This run uses the ASAP7 PDK with modified .lib files. The gates' delay, capacitance and power values were changed, so the results differ from those of the original ASAP7. The other PDK files (.lef, .gds, wire RC) are unchanged.

### src/rtl/mob_scheduler.sv
// Mob-map write scheduler: one map op per clock chosen from the periodic animation scan,
// shot kills, sight wakes and spawn probes. Owns the tick timer, spawn cap and score.
module mob_scheduler #(
    parameter int unsigned TICK_PERIOD  = 30000000,
    parameter int unsigned CELLS        = 256,
    parameter logic [7:0]  SPAWN_STRIDE = 8'd73,
    parameter logic [3:0]  BASE_MOBS    = 4'd3,
    parameter logic [3:0]  MAX_MOBS     = 4'd7
) (
    input  logic       Clk,
    input  logic       Reset,
    input  logic       alive,
    input  logic       shoot_req,
    input  logic [7:0] shoot_idx,
    input  logic       seen_req,
    input  logic [7:0] seen_idx,
    input  logic       kill_hit,
    input  logic       spawn_free,
    output logic [7:0] chk_idx,
    output logic [7:0] spawn_idx,
    output logic       op_valid,
    output logic [2:0] op_code,
    output logic [7:0] op_idx,
    output logic       scanning,
    output logic [3:0] mob_cnt,
    output logic [3:0] mob_cap,
    output logic [6:0] score
);

    localparam int unsigned    TW        = (TICK_PERIOD > 2) ? $clog2(TICK_PERIOD) : 1;
    localparam logic [TW-1:0]  TICK_LAST = TW'(TICK_PERIOD - 1);
    localparam logic [7:0]     SCAN_LAST = 8'(CELLS - 1);

    localparam logic [2:0] OP_NONE  = 3'd0;
    localparam logic [2:0] OP_STEP  = 3'd1;
    localparam logic [2:0] OP_KILL  = 3'd2;
    localparam logic [2:0] OP_WAKE  = 3'd3;
    localparam logic [2:0] OP_SPAWN = 3'd4;

    typedef enum logic [1:0] {IDLE, RUN, SCAN} state_t;

    state_t        state;
    logic [TW-1:0] tick_cnt;
    logic [7:0]    scan_idx;
    logic          pend_valid;
    logic [7:0]    pend_idx;

    logic          kill_fire;
    logic          wake_fire;
    logic          spawn_fire;
    logic [4:0]    cap_sum;
    logic [6:0]    score_inc;

    // A shot caught during the scan is parked here and served ahead of any fresh shot.
    assign chk_idx  = pend_valid ? pend_idx : shoot_idx;
    assign scanning = (state == SCAN);

    assign kill_fire  = (pend_valid | shoot_req) & kill_hit;
    assign wake_fire  = ~kill_fire & seen_req;
    assign spawn_fire = ~kill_fire & ~seen_req & spawn_free & (mob_cnt < mob_cap);
    assign score_inc  = (score >= 7'd99) ? 7'd99 : score + 7'd1;

    always_comb begin
        cap_sum = {1'b0, BASE_MOBS} + {2'b00, score[6:4]};
        mob_cap = (cap_sum > {1'b0, MAX_MOBS}) ? MAX_MOBS : cap_sum[3:0];
    end

    always_ff @(posedge Clk) begin
        if (Reset) begin
            state      <= IDLE;
            tick_cnt   <= '0;
            scan_idx   <= '0;
            spawn_idx  <= '0;
            pend_valid <= 1'b0;
            pend_idx   <= '0;
            op_valid   <= 1'b0;
            op_code    <= OP_NONE;
            op_idx     <= '0;
            mob_cnt    <= '0;
            score      <= '0;
        end else begin
            case (state)
                IDLE: begin
                    op_valid <= 1'b0;
                    op_code  <= OP_NONE;
                    if (alive) state <= RUN;
                end
                RUN: begin
                    if (!alive) begin
                        state      <= IDLE;
                        scan_idx   <= '0;
                        pend_valid <= 1'b0;
                        op_valid   <= 1'b0;
                        op_code    <= OP_NONE;
                    end else begin
                        if (tick_cnt == TICK_LAST) begin
                            tick_cnt <= '0;
                            scan_idx <= '0;
                            state    <= SCAN;
                        end else begin
                            tick_cnt <= tick_cnt + 1'b1;
                        end
                        // Any parked shot gets exactly one chance, hit or miss.
                        pend_valid <= 1'b0;
                        if (!wake_fire) spawn_idx <= spawn_idx + SPAWN_STRIDE;
                        if (kill_fire) begin
                            op_valid <= 1'b1;
                            op_code  <= OP_KILL;
                            op_idx   <= chk_idx;
                            mob_cnt  <= (mob_cnt != 4'd0) ? mob_cnt - 4'd1 : 4'd0;
                            score    <= score_inc;
                        end else if (wake_fire) begin
                            op_valid <= 1'b1;
                            op_code  <= OP_WAKE;
                            op_idx   <= seen_idx;
                        end else if (spawn_fire) begin
                            op_valid <= 1'b1;
                            op_code  <= OP_SPAWN;
                            op_idx   <= spawn_idx;
                            mob_cnt  <= mob_cnt + 4'd1;
                        end else begin
                            op_valid <= 1'b0;
                            op_code  <= OP_NONE;
                        end
                    end
                end
                SCAN: begin
                    if (!alive) begin
                        state      <= IDLE;
                        scan_idx   <= '0;
                        pend_valid <= 1'b0;
                        op_valid   <= 1'b0;
                        op_code    <= OP_NONE;
                    end else begin
                        op_valid <= 1'b1;
                        op_code  <= OP_STEP;
                        op_idx   <= scan_idx;
                        scan_idx <= scan_idx + 8'd1;
                        if (scan_idx == SCAN_LAST) state <= RUN;
                        if (shoot_req && !pend_valid) begin
                            pend_valid <= 1'b1;
                            pend_idx   <= shoot_idx;
                        end
                    end
                end
                default: state <= IDLE;
            endcase
        end
    end

endmodule

### config.mk
export PLATFORM = asap7
export DESIGN_NAME = mob_scheduler
export DESIGN_NICKNAME = d
export VERILOG_FILES = /design/src/rtl/mob_scheduler.sv
export SDC_FILE = /design/constraint.sdc
export NUM_CORES = 1
export LEC_CHECK = 0
export ABC_CLOCK_PERIOD_IN_PS = 1050
export BUFFER_PORTS_ARGS = -buffer_cell BUFx2_ASAP7_75t_R
export CORE_MARGIN = 2
export CORE_UTILIZATION = 30
export CORNER = WC
export DETAILED_ROUTE_END_ITERATION = 7
export SYNTH_ARGS = -nofsm -noshare
export SYNTH_HDL_FRONTEND = slang
export SYNTH_SLANG_ARGS = --single-unit
export WC_NLDM_LIB_FILES = /design/modified/asap7sc7p5t_AO_RVT_SS_nldm_211120.lib /design/modified/asap7sc7p5t_INVBUF_RVT_SS_nldm_220122.lib /design/modified/asap7sc7p5t_OA_RVT_SS_nldm_211120.lib /design/modified/asap7sc7p5t_SIMPLE_RVT_SS_nldm_211120.lib /design/modified/asap7sc7p5t_SEQ_RVT_SS_nldm_220123.lib
### constraint.sdc
# times in ps, capacitances in fF
create_clock -name Clk -period 1050 [get_ports Clk]
set_clock_uncertainty 15 [all_clocks]
set_input_delay 105 -clock Clk [delete_from_list [all_inputs] [get_ports Clk]]
set_output_delay 105 -clock Clk [all_outputs]
set_load 1 [all_outputs]
### asap7_excerpts/config.mk
# Excerpt of asap7/config.mk
# A value set with ?= is a default, which the design's own settings replace.
export DONT_USE_CELLS          = *x1p*_ASAP7* *xp*_ASAP7*
export DONT_USE_CELLS          += SDF* ICG*
export PLACE_DENSITY ?= 0.60
export MIN_ROUTING_LAYER       ?= M2
export MIN_CLK_ROUTING_LAYER   ?= M4
export MAX_ROUTING_LAYER       ?= M7
### asap7_excerpts/tech.lef
# Excerpt of asap7/lef/asap7_tech_1x_201209.lef
LAYER M1
  TYPE ROUTING ;
  DIRECTION VERTICAL ;
  PITCH 0.036 ;
  WIDTH 0.018 ;
END M1
LAYER M2
  TYPE ROUTING ;
  DIRECTION HORIZONTAL ;
  WIDTH 0.018 ;
  PITCH 0.045 0.036 ;
END M2
LAYER M3
  TYPE ROUTING ;
  DIRECTION VERTICAL ;
  PITCH 0.036 ;
  WIDTH 0.018 ;
END M3
LAYER M4
  TYPE ROUTING ;
  DIRECTION HORIZONTAL ;
  PITCH 0.048 ;
  WIDTH 0.024 ;
END M4
LAYER M5
  TYPE ROUTING ;
  DIRECTION VERTICAL ;
  PITCH 0.048 ;
  WIDTH 0.024 ;
END M5
LAYER M6
  TYPE ROUTING ;
  DIRECTION HORIZONTAL ;
  PITCH 0.064 ;
  WIDTH 0.032 ;
END M6
LAYER M7
  TYPE ROUTING ;
  DIRECTION VERTICAL ;
  PITCH 0.064 ;
  WIDTH 0.032 ;
  TYPE ROUTING ;
  DIRECTION VERTICAL ;
END M7
# Excerpt of asap7/lef/asap7sc7p5t_28_R_1x_220121a.lef
SITE asap7sc7p5t
  CLASS CORE ;
  SIZE 0.054 BY 0.270 ;
END asap7sc7p5t
### asap7_excerpts/setRC.tcl
# Excerpt of asap7/setRC.tcl
# Resistance in kohm and capacitance in fF, per um of wire. Final timing uses extracted values instead.
set_layer_rc -layer M2 -resistance 4.62311E-02 -capacitance 1.84542E-01
set_layer_rc -layer M3 -resistance 3.63251E-02 -capacitance 1.53955E-01
set_layer_rc -layer M4 -resistance 2.03083E-02 -capacitance 1.89434E-01
set_layer_rc -layer M5 -resistance 1.93005E-02 -capacitance 1.71593E-01
set_layer_rc -layer M6 -resistance 1.18619E-02 -capacitance 1.76146E-01
set_layer_rc -layer M7 -resistance 1.25311E-02 -capacitance 1.47030E-01
set_wire_rc -signal -resistance 3.23151E-02 -capacitance 1.73323E-01
set_wire_rc -clock -resistance 5.13971E-02 -capacitance 1.44549E-01
### asap7_excerpts/modified/cells.lib
/* modified .lib: these are not the original PDK's values */
/* An excerpt, not the whole library; the values are the modified ones that the flow read. Cells:
   for some kinds of gate, the type with the most instances after synthesis. It also covers part of
   the worst setup path after layout. Some of that path's arcs have their delay table, with only the
   index points near the path's slews and loads. Of an arc's conditions, only those that set its
   delay on the path are kept. Further tables are examples, with their first few index points only.
   All files have the units and conditions of the first. Everything else is left out. */
/* /design/modified/asap7sc7p5t_AO_RVT_SS_nldm_211120.lib (modified) */
library (asap7sc7p5t_AO_RVT_SS_nldm_211120) {
  delay_model : table_lookup;
  capacitive_load_unit (1,ff);
  leakage_power_unit : "1pW";
  time_unit : "1ps";
  voltage_unit : "1V";
  nom_voltage : 0.63;
  lu_table_template (delay_template_7x7_x1) {
    variable_1 : input_net_transition;
    variable_2 : total_output_net_capacitance;
  }
  cell (AO21x1_ASAP7_75t_R) {
    area : 0.08748;
    leakage_power () {
      value : 1260.5;
    }
    pin (Y) {
      direction : output;
      function : "(A1 * A2) + (B)";
      max_capacitance : 46.08;
      timing () {
        related_pin : "B";
        timing_sense : positive_unate;
        timing_type : combinational;
        when : "(!A1 * A2)";
        cell_fall (delay_template_7x7_x1) {
          index_1 ("20, 40");
          index_2 ("5.76, 11.52, 23.04");
          values ( \
            "51.428, 74.7405, 121.027", \
            "55.3694, 78.6828, 124.976" \
          );
        }
      }
    }
    pin (A1) {
      direction : input;
      capacitance : 0.535086;
    }
    pin (A2) {
      direction : input;
      capacitance : 0.549382;
    }
    pin (B) {
      direction : input;
      capacitance : 0.550307;
    }
  }
}
/* /design/modified/asap7sc7p5t_INVBUF_RVT_SS_nldm_220122.lib (modified) */
library (asap7sc7p5t_INVBUF_RVT_SS_nldm_211120) {
  lu_table_template (delay_template_7x7_x1) {
    variable_1 : input_net_transition;
    variable_2 : total_output_net_capacitance;
  }
  cell (BUFx2_ASAP7_75t_R) {
    area : 0.0729;
    leakage_power () {
      value : 2791.13;
    }
    pin (Y) {
      direction : output;
      function : "A";
      max_capacitance : 92.16;
      timing () {
        related_pin : "A";
        timing_sense : positive_unate;
        timing_type : combinational;
        cell_rise (delay_template_7x7_x1) {
          index_1 ("5, 10");
          index_2 ("1.44, 2.88, 5.76");
          values ( \
            "12.6917, 15.4465, 20.47", \
            "13.6782, 16.4453, 21.4171" \
          );
        }
      }
    }
    pin (A) {
      direction : input;
      capacitance : 0.673645;
    }
  }
  cell (INVx1_ASAP7_75t_R) {
    area : 0.04374;
    leakage_power () {
      value : 530.369;
    }
    pin (Y) {
      direction : output;
      function : "!A";
      max_capacitance : 46.08;
      timing () {
        related_pin : "A";
        timing_sense : negative_unate;
        timing_type : combinational;
        cell_fall (delay_template_7x7_x1) {
          index_1 ("20, 40");
          index_2 ("5.76, 11.52, 23.04");
          values ( \
            "24.0782, 41.6033, 76.562", \
            "28.8997, 46.3858, 81.2713" \
          );
        }
      }
    }
    pin (A) {
      direction : input;
      capacitance : 0.746608;
    }
  }
}
/* /design/modified/asap7sc7p5t_OA_RVT_SS_nldm_211120.lib (modified) */
library (asap7sc7p5t_OA_RVT_SS_nldm_211120) {
  lu_table_template (delay_template_7x7_x1) {
    variable_1 : input_net_transition;
    variable_2 : total_output_net_capacitance;
  }
  cell (OA211x2_ASAP7_75t_R) {
    area : 0.11664;
    leakage_power () {
      value : 2761.01;
    }
    pin (Y) {
      direction : output;
      function : "(A1 * B * C) + (A2 * B * C)";
      max_capacitance : 92.16;
      timing () {
        related_pin : "A2";
        timing_sense : positive_unate;
        timing_type : combinational;
        cell_rise (delay_template_7x7_x1) {
          index_1 ("80, 160");
          index_2 ("1.44, 2.88");
          values ( \
            "44.9199, 49.9991", \
            "55.6834, 60.8703" \
          );
        }
      }
    }
    pin (A1) {
      direction : input;
      capacitance : 0.447993;
    }
    pin (A2) {
      direction : input;
      capacitance : 0.476589;
    }
    pin (B) {
      direction : input;
      capacitance : 0.361293;
    }
    pin (C) {
      direction : input;
      capacitance : 0.371404;
    }
  }
}
/* /design/modified/asap7sc7p5t_SIMPLE_RVT_SS_nldm_211120.lib (modified) */
library (asap7sc7p5t_SIMPLE_RVT_SS_nldm_211120) {
  lu_table_template (delay_template_7x7_x1) {
    variable_1 : input_net_transition;
    variable_2 : total_output_net_capacitance;
  }
  power_lut_template (power_template_7x7_x1) {
    variable_1 : input_transition_time;
    variable_2 : total_output_net_capacitance;
  }
  cell (AND2x2_ASAP7_75t_R) {
    area : 0.08748;
    leakage_power () {
      value : 2303.63;
    }
    pin (Y) {
      direction : output;
      function : "(A * B)";
      max_capacitance : 92.16;
      timing () {
        related_pin : "A";
        timing_sense : positive_unate;
        timing_type : combinational;
        cell_rise (delay_template_7x7_x1) {
          index_1 ("5, 10");
          index_2 ("1.44, 2.88, 5.76");
          values ( \
            "26.6317, 31.9717, 41.3769", \
            "27.9737, 33.3111, 42.7229" \
          );
        }
      }
    }
    pin (A) {
      direction : input;
      capacitance : 0.434071;
    }
    pin (B) {
      direction : input;
      capacitance : 0.475676;
    }
  }
  cell (NAND2x1_ASAP7_75t_R) {
    area : 0.08748;
    leakage_power () {
      value : 775.124;
    }
    pin (Y) {
      direction : output;
      function : "(!A) + (!B)";
      max_capacitance : 46.08;
      timing () {
        related_pin : "A";
        timing_sense : negative_unate;
        timing_type : combinational;
        cell_rise (delay_template_7x7_x1) {
          index_1 ("80, 160");
          index_2 ("5.76, 11.52, 23.04");
          values ( \
            "56.7657, 84.5872, 139.675", \
            "77.1803, 107.322, 162.632" \
          );
        }
      }
      internal_power () {
        related_pin : "B";
        rise_power (power_template_7x7_x1) {
          index_1 ("5, 10");
          index_2 ("0.72, 1.44, 2.88");
          values ( \
            "0.0944487, 0.097403, 0.099552", \
            "0.0905697, 0.0942688, 0.0968308" \
          );
        }
      }
    }
    pin (A) {
      direction : input;
      capacitance : 0.998891;
    }
    pin (B) {
      direction : input;
      capacitance : 0.9984;
    }
  }
  cell (NOR2x1_ASAP7_75t_R) {
    area : 0.08748;
    leakage_power () {
      value : 1812.39;
    }
    pin (Y) {
      direction : output;
      function : "(!A * !B)";
      max_capacitance : 46.08;
      timing () {
        related_pin : "A";
        timing_sense : negative_unate;
        timing_type : combinational;
        cell_rise (delay_template_7x7_x1) {
          index_1 ("5, 10, 20");
          index_2 ("0.72, 1.44, 2.88");
          values ( \
            "7.39069, 9.85524, 14.7306", \
            "8.2557, 10.7385, 15.6339", \
            "9.75317, 12.2546, 17.1797" \
          );
        }
      }
    }
    pin (A) {
      direction : input;
      capacitance : 1.07183;
    }
    pin (B) {
      direction : input;
      capacitance : 1.08945;
    }
  }
  cell (OR3x1_ASAP7_75t_R) {
    area : 0.08748;
    leakage_power () {
      value : 1658.4;
    }
    pin (Y) {
      direction : output;
      function : "(A) + (B) + (C)";
      max_capacitance : 46.08;
      internal_power () {
        related_pin : "C";
        rise_power (power_template_7x7_x1) {
          index_1 ("5, 10");
          index_2 ("0.72, 1.44, 2.88");
          values ( \
            "0.039374, 0.0407863, 0.0419002", \
            "0.038587, 0.0399997, 0.0411886" \
          );
        }
      }
    }
    pin (A) {
      direction : input;
      capacitance : 0.691966;
    }
    pin (B) {
      direction : input;
      capacitance : 0.643738;
    }
    pin (C) {
      direction : input;
      capacitance : 0.644394;
    }
  }
  cell (OR5x1_ASAP7_75t_R) {
    area : 0.11664;
    pin (Y) {
      direction : output;
      function : "(A) + (B) + (C) + (D) + (E)";
      max_capacitance : 46.08;
      timing () {
        related_pin : "B";
        timing_sense : positive_unate;
        timing_type : combinational;
        cell_fall (delay_template_7x7_x1) {
          index_1 ("20, 40, 80");
          index_2 ("0.72, 1.44");
          values ( \
            "57.4943, 63.6455", \
            "60.6849, 66.8471", \
            "67.6006, 73.7726" \
          );
        }
      }
    }
    pin (A) {
      direction : input;
      capacitance : 0.608653;
    }
    pin (B) {
      direction : input;
      capacitance : 0.547771;
    }
    pin (C) {
      direction : input;
      capacitance : 0.545824;
    }
    pin (D) {
      direction : input;
      capacitance : 0.547437;
    }
    pin (E) {
      direction : input;
      capacitance : 0.594304;
    }
  }
  cell (TIELOx1_ASAP7_75t_R) {
    area : 0.04374;
    leakage_power () {
      value : 2.21659;
    }
    pin (L) {
      direction : output;
      function : "0";
    }
  }
  cell (XOR2x2_ASAP7_75t_R) {
    area : 0.16038;
    leakage_power () {
      value : 4509.4;
    }
    pin (Y) {
      direction : output;
      function : "(A * !B) + (!A * B)";
      max_capacitance : 92.16;
      timing () {
        related_pin : "A";
        timing_sense : positive_unate;
        timing_type : combinational;
        when : "!B";
        cell_rise (delay_template_7x7_x1) {
          index_1 ("5, 10, 20");
          index_2 ("1.44, 2.88");
          values ( \
            "31.1007, 36.8492", \
            "32.4721, 38.2083", \
            "34.8345, 40.5705" \
          );
        }
      }
    }
    pin (A) {
      direction : input;
      capacitance : 1.10143;
    }
    pin (B) {
      direction : input;
      capacitance : 1.1715;
    }
  }
}
/* /design/modified/asap7sc7p5t_SEQ_RVT_SS_nldm_220123.lib (modified) */
library (asap7sc7p5t_SEQ_RVT_SS_nldm_220123) {
  lu_table_template (delay_template_7x7) {
    variable_1 : input_net_transition;
    variable_2 : total_output_net_capacitance;
  }
  power_lut_template (passive_power_template_7x1) {
    variable_1 : input_transition_time;
  }
  cell (DFFHQNx1_ASAP7_75t_R) {
    area : 0.2916;
    leakage_power () {
      value : 3620.48;
    }
    pin (QN) {
      direction : output;
      function : "IQN";
      max_capacitance : 46.08;
      timing () {
        related_pin : "CLK";
        timing_sense : non_unate;
        timing_type : rising_edge;
        cell_rise (delay_template_7x7) {
          index_1 ("10, 20, 40");
          index_2 ("1.44, 2.88");
          values ( \
            "39.9516, 46.3358", \
            "41.826, 48.2078", \
            "45.2931, 51.6747" \
          );
        }
      }
    }
    pin (CLK) {
      direction : input;
      capacitance : 0.500235;
      internal_power () {
        when : "(!D * !QN)";
        fall_power (passive_power_template_7x1) {
          index_1 ("5, 10");
          values ( \
            "0.248216, 0.247059" \
          );
        }
      }
    }
    pin (D) {
      direction : input;
      capacitance : 0.587693;
    }
    ff (IQN,IQNN) {
      clocked_on : "CLK";
      next_state : "!D";
    }
  }
}
The following results are with the modified .lib, not the original.
The excerpt's cells in the synthesized netlist

Instances and area:

| cell             | number | area (sq um) |
|---|---|---|
| DFFHQNx1         | 75     | 21.870 |
| INVx1            | 51     | 2.231 |
| NAND2x1          | 42     | 3.674 |
| BUFx2            | 40     | 2.916 |
| OR3x1            | 36     | 3.149 |
| OA211x2          | 27     | 3.149 |
| AO21x1           | 26     | 2.274 |
| AND2x2           | 24     | 2.100 |
| NOR2x1           | 20     | 1.750 |
| XOR2x2           | 15     | 2.406 |
| OR5x1            | 8      | 0.933 |
| TIELOx1          | 1      | 0.044 |
| other types (16) | 135    | 14.697 |
| all cells        | 500    | 61.192 |

Cell delays on the worst setup path of the routed design

With extracted wires. A load is pins plus wire; the timer also models wire resistance, so a delay can differ from the table's value at that load.

Kind: register -> register
Launch clock arrival: 47.8 ps

Arcs:

| cell     | timing arc | edge in and out | wire delay to the input (ps) | input slew (ps) | fanout | load capacitance (fF) | cell delay (ps) |
|---|---|---|---|---|---|---|---|
| DFFHQNx1 | CLK->QN    | rise->rise      | 0.0                          | 19.6            | 3      | 2.54                  | 46.5 |
| INVx1    | A->Y       | rise->fall      | 0.2                          | 28.0            | 19     | 17.11                 | 56.9 |
| OA21x2   | A1->Y      | fall->fall      | 2.3                          | 120.6           | 20     | 14.86                 | 72.4 |
| OR5x1    | B->Y       | fall->fall      | 3.1                          | 71.1            | 1      | 0.74                  | 66.2 |
| AO21x1   | B->Y       | fall->fall      | 0.1                          | 22.9            | 17     | 13.69                 | 82.6 |
| NAND2x1  | A->Y       | fall->rise      | 2.9                          | 126.7           | 9      | 5.80                  | 68.7 |
| OA211x2  | A2->Y      | rise->rise      | 0.4                          | 86.0            | 1      | 0.78                  | 43.4 |

Data arrival time: 493.6 ps
Data required time: 1072.4 ps
Slack: 578.8 ps

The following results are with the modified .lib, not the original.
==> impl.org <==
** GRT
- The number of global-route vias before repair was 4283.
- GRT Resource Usage Total :: 0.04894
- Most heavily used metal layer in global routing :: M2
- GRT overflow :: 0
- Global-route wire length before repair :: 2144 um
- Grt M3 use :: 0.09706
- Pin count of the biggest net entering global routing :: 31
- M2 GRT Util :: 0.1032
- For this run, global-route usage on M4 was measured as 0.01554.

** Placed design
- Summing all placed instances gives a cell area of 66.12 um^2.
- At the placement stage, the worst setup path has a slack of 536.3 ps.
- After legalization and detailed placement, the total HPWL measured 1036 um.
- Routability-driven placement finished with a final weighted congestion of 0.5507.
- Input and output buffers added on the ports amount to 65.

** Setup path
- At the worst endpoint, the arrival time is 494 ps.
- WS Path Type :: flip-flop to flip-flop
- Worst EP required :: 1072 ps
- On the worst path, the slowest cell contributes a delay of 83 ps.
- Buf+Inv Stages, Crit Path :: 1
- Beginning of the worst register-to-register path :: pend_valid
- Type of element capturing the critical path :: flip-flop
- The signal on the critical path passes through INVx1 -> OA21x2 -> OR5x1 -> AO21x1 -> NAND2x1 -> OA211x2.
- Startpoint type of the worst setup path :: flip-flop
- Maximum fanout count along the critical path :: 20
- The largest individual stage delay along the critical path comes from the cell AO21x1.
- Crit path max-delay family :: compound AO/OA/AOI/OAI gates
- Critical path startpoint :: pend_valid

** Floorplanning
- For this configuration, the core starts out at a cell density of 0.3069.
- Total number of placement rows :: 52
- Pin placement for this block handled 67 I/O pins.
- The floorplan step set the die width to 18.28 um.
- The die covers 334.2 um^2.
- From bottom edge to top edge, the die measures 18.28 um.
- Area of the core :: 199.4 um^2

** Final layout
- Most used cells in the layout excluding fill and tap cells :: DFFHQNx1 (75), BUFx2 (67), INVx1 (51), NAND2x1 (42), OR3x1 (36)
- N_diodes :: 0
- Most common library cell in the layout ignoring fill and taps :: DFFHQNx1
- Of the cells placed in the final design, the portion with a size suffix greater than 1 is 0.3653.
- Number of nets in the layout :: 560
- Once layout is done, the placed cells without fillers occupy 67.90 um^2.
- Post-synthesis to final-layout area growth :: 10.96%

** Logic synthesis
- Sequential share of the synthesized area :: 0.3574
- Combined area of all synthesized cells :: 61.19 um^2
- For this run, the number of Yosys warnings is 1.
- Library cell with the largest summed area after synthesis :: DFFHQNx1
- Of the total synthesized cell area, the portion taken by AND, OR, NAND and NOR gates is 0.2893.
- The number of different library cells used by synthesis comes to 28.
- Main area contributors after synthesis :: DFFHQNx1 (36%), NAND2x1 (6.0%), OR3x1 (5.1%)
- Fraction of post-synthesis cell area in the top cell type by area :: 0.3574
- The area fraction in compound gates after synthesis was 0.2187.
- A synthesized cell averages 0.1224 um^2.
- Syn_nets :: 523
- After synthesis, the largest family of logic cells by area is simple AND/OR/NAND/NOR gates.
- Of the total synthesized cell area, the portion taken by XOR and XNOR cells is 0.04980.
- Counting flops and latches in the post-synthesis netlist gives 75.
- After technology mapping, the gate count stands at 500.
- Of the total synthesized cell area, the portion taken by full adders, half adders and majority gates is 0.

** Route
- Number of routed nets with antenna violations :: 0
- The routed design has 1362 um of wire.
- Dividing the detail-routed via count by the number of cells gives 6.991.
- DR pass1 iterations :: 4
- Detailed routing placed a total of 82 um of wire on M4.
- Summing over every cut layer, the via total after detailed routing is 4516.
- Detailed routing placed a total of 657 um of wire on M3.
- After detailed routing, the wire length on M2 is 545 um.
- After detailed routing, the average wire length per cell comes to 2.108 um.
- For this run, design rule violations remaining after detail routing come to 0.
- First DRT Iteration DRCs :: 113

** STA
- Minimum clock period :: 471.2 ps
- Max Clk Rate :: 2.122 GHz
- Final Worst Setup Slack :: 578.8 ps
- Final hold analysis gives a worst-case slack of 46.61 ps.
- The total count of hold-check failures in the final report was 0.
- Final setup violation count :: 0
- Of the available clock period, the critical path in the final layout requires 0.4487.
- Headroom to the max-slew limit came out at 0.4384.
- The count of final max-slew check failures was 0.
- Setup repair after global routing left no endpoint under its margin.
- Slew of the pin with the lowest slew margin :: 179.7 ps
- Total negative slack for setup checks :: 0 ps

** Min path
- The path class of the tightest hold or removal check is flip-flop to flip-flop.
- In this run the most critical hold path is launched from tick_cnt[3].

** Clock network
- Deepest clock path buffer count :: 2
- After clock tree synthesis, the flow added hold-fix buffers numbering 0.
- Clock-pin slew was measured on the worst setup and hold paths at 20 ps.
- Setup Buffers After CTS :: 0
- Sink Count :: 75
- Clock latency reported for the late side of the worst-skew pair :: 49 ps
- Number of CTS-inserted buffers :: 9
- Post-cts repair resize count :: 0
- Number of H-tree levels :: 3
- TritonCTS clock tree :: built
- The tree is rooted in a BUFx4.

** Run status
- The flow ran to the end, and the final reports show no timing, DRC or antenna violations.

** Pwr
- Total power divided by cell area :: 1485 mW/mm^2
- The analysis attributes to cell leakage a power of 1007 nW.
- IR drop worst, VDD :: 0.4311 mV

** Run
- The tool flagged a number of max-cap violations equal to 0.
[path summary, 6_finish.rpt]
kind | depth (start not counted) | slack, ps | to
max | 6 | 579 | op_idx[1]
min | 2 | 47 | tick_cnt[3]
max reg2reg | 6 | 579 | op_idx[1]
min reg2reg | 2 | 47 | tick_cnt[3]
[tightest hold or removal path, cell delays in order (launching register included)]
cell and delay, ps:
DFFHQNx1 41, NAND2x1 10, AND3x1 21
[power breakdown]
group | leakage [nW] | switching [mW] | internal [mW]
registers | 219 | 0.00135 | 0.0378
logic | 747 | 0.00767 | 0.00584
clock network | 42.1 | 0.0264 | 0.0208
[layout make-up]
type                    count  area [um^2]
fillers                   953        131.5
inverters                  51        2.231
well taps                 104        3.033
flip-flops and latches     75        21.87
tie cells                   1      0.04374
multi-input cells         333        34.13
clock inverters             3       0.2333
clock buffers              13        1.545
repair buffers             66        4.811
[sequential cells by signal, summed over array words and instances (netlist names)]
register and count:
spawn_idx 8, op_valid 1, scan_idx 8, score 7, mob_cnt 4, state 2
pend_idx 8, op_idx 8, pend_valid 1, op_code 3, tick_cnt 25
[synth_stat cells]
| master | count |
|---|---|
| DFFHQNx1 | 75 |
| INVx1 | 51 |
| NAND2x1 | 42 |
| BUFx2 | 40 |
| OR3x1 | 36 |
| OA211x2 | 27 |
| AO21x1 | 26 |
| OA21x2 | 26 |
| AND2x2 | 24 |
| AND3x1 | 24 |
| NOR2x1 | 20 |
| OR2x2 | 18 |
| AOI21x1 | 16 |
| XOR2x2 | 15 |
| AO221x1 | 11 |
| OR4x1 | 10 |
| OAI21x1 | 8 |
| OR5x1 | 8 |
| AND4x1 | 7 |
| XNOR2x2 | 4 |
| AOI211x1 | 3 |
| AO22x1 | 2 |
| NAND3x1 | 2 |
| AND2x4 | 1 |
| AND3x2 | 1 |
| AND5x1 | 1 |
| AO32x1 | 1 |
| TIELOx1 | 1 |
[kinds of logic after synthesis]
logic type,after synthesis
and+or+nand+nor,194
xor gates and xnor gates,19
buffers and inverters,91
other,1
AOI/OAI and AO/OA,120
DFF,75
[per-stage QoR]
stage / util / power, mW / std cells
after global placement: 0.3316 / 0.05478 / 630
after floorplan: - / 0.05133 / 500
final: 0.3405 / 0.1008 / 646
after detailed placement: 0.3316 / 0.05486 / 630
after global routing: 0.3405 / 0.1044 / 646
after CTS: 0.3405 / 0.1016 / 646
[metal layers]
layer,up-vias,part of all wire
M3,216,0.48
M7,-,0
M6,2,0
M1,1784,-
M4,81,0.060
M2,2431,0.40
M5,2,0.056
No activity file was read; power rests on OpenSTA's default activity.
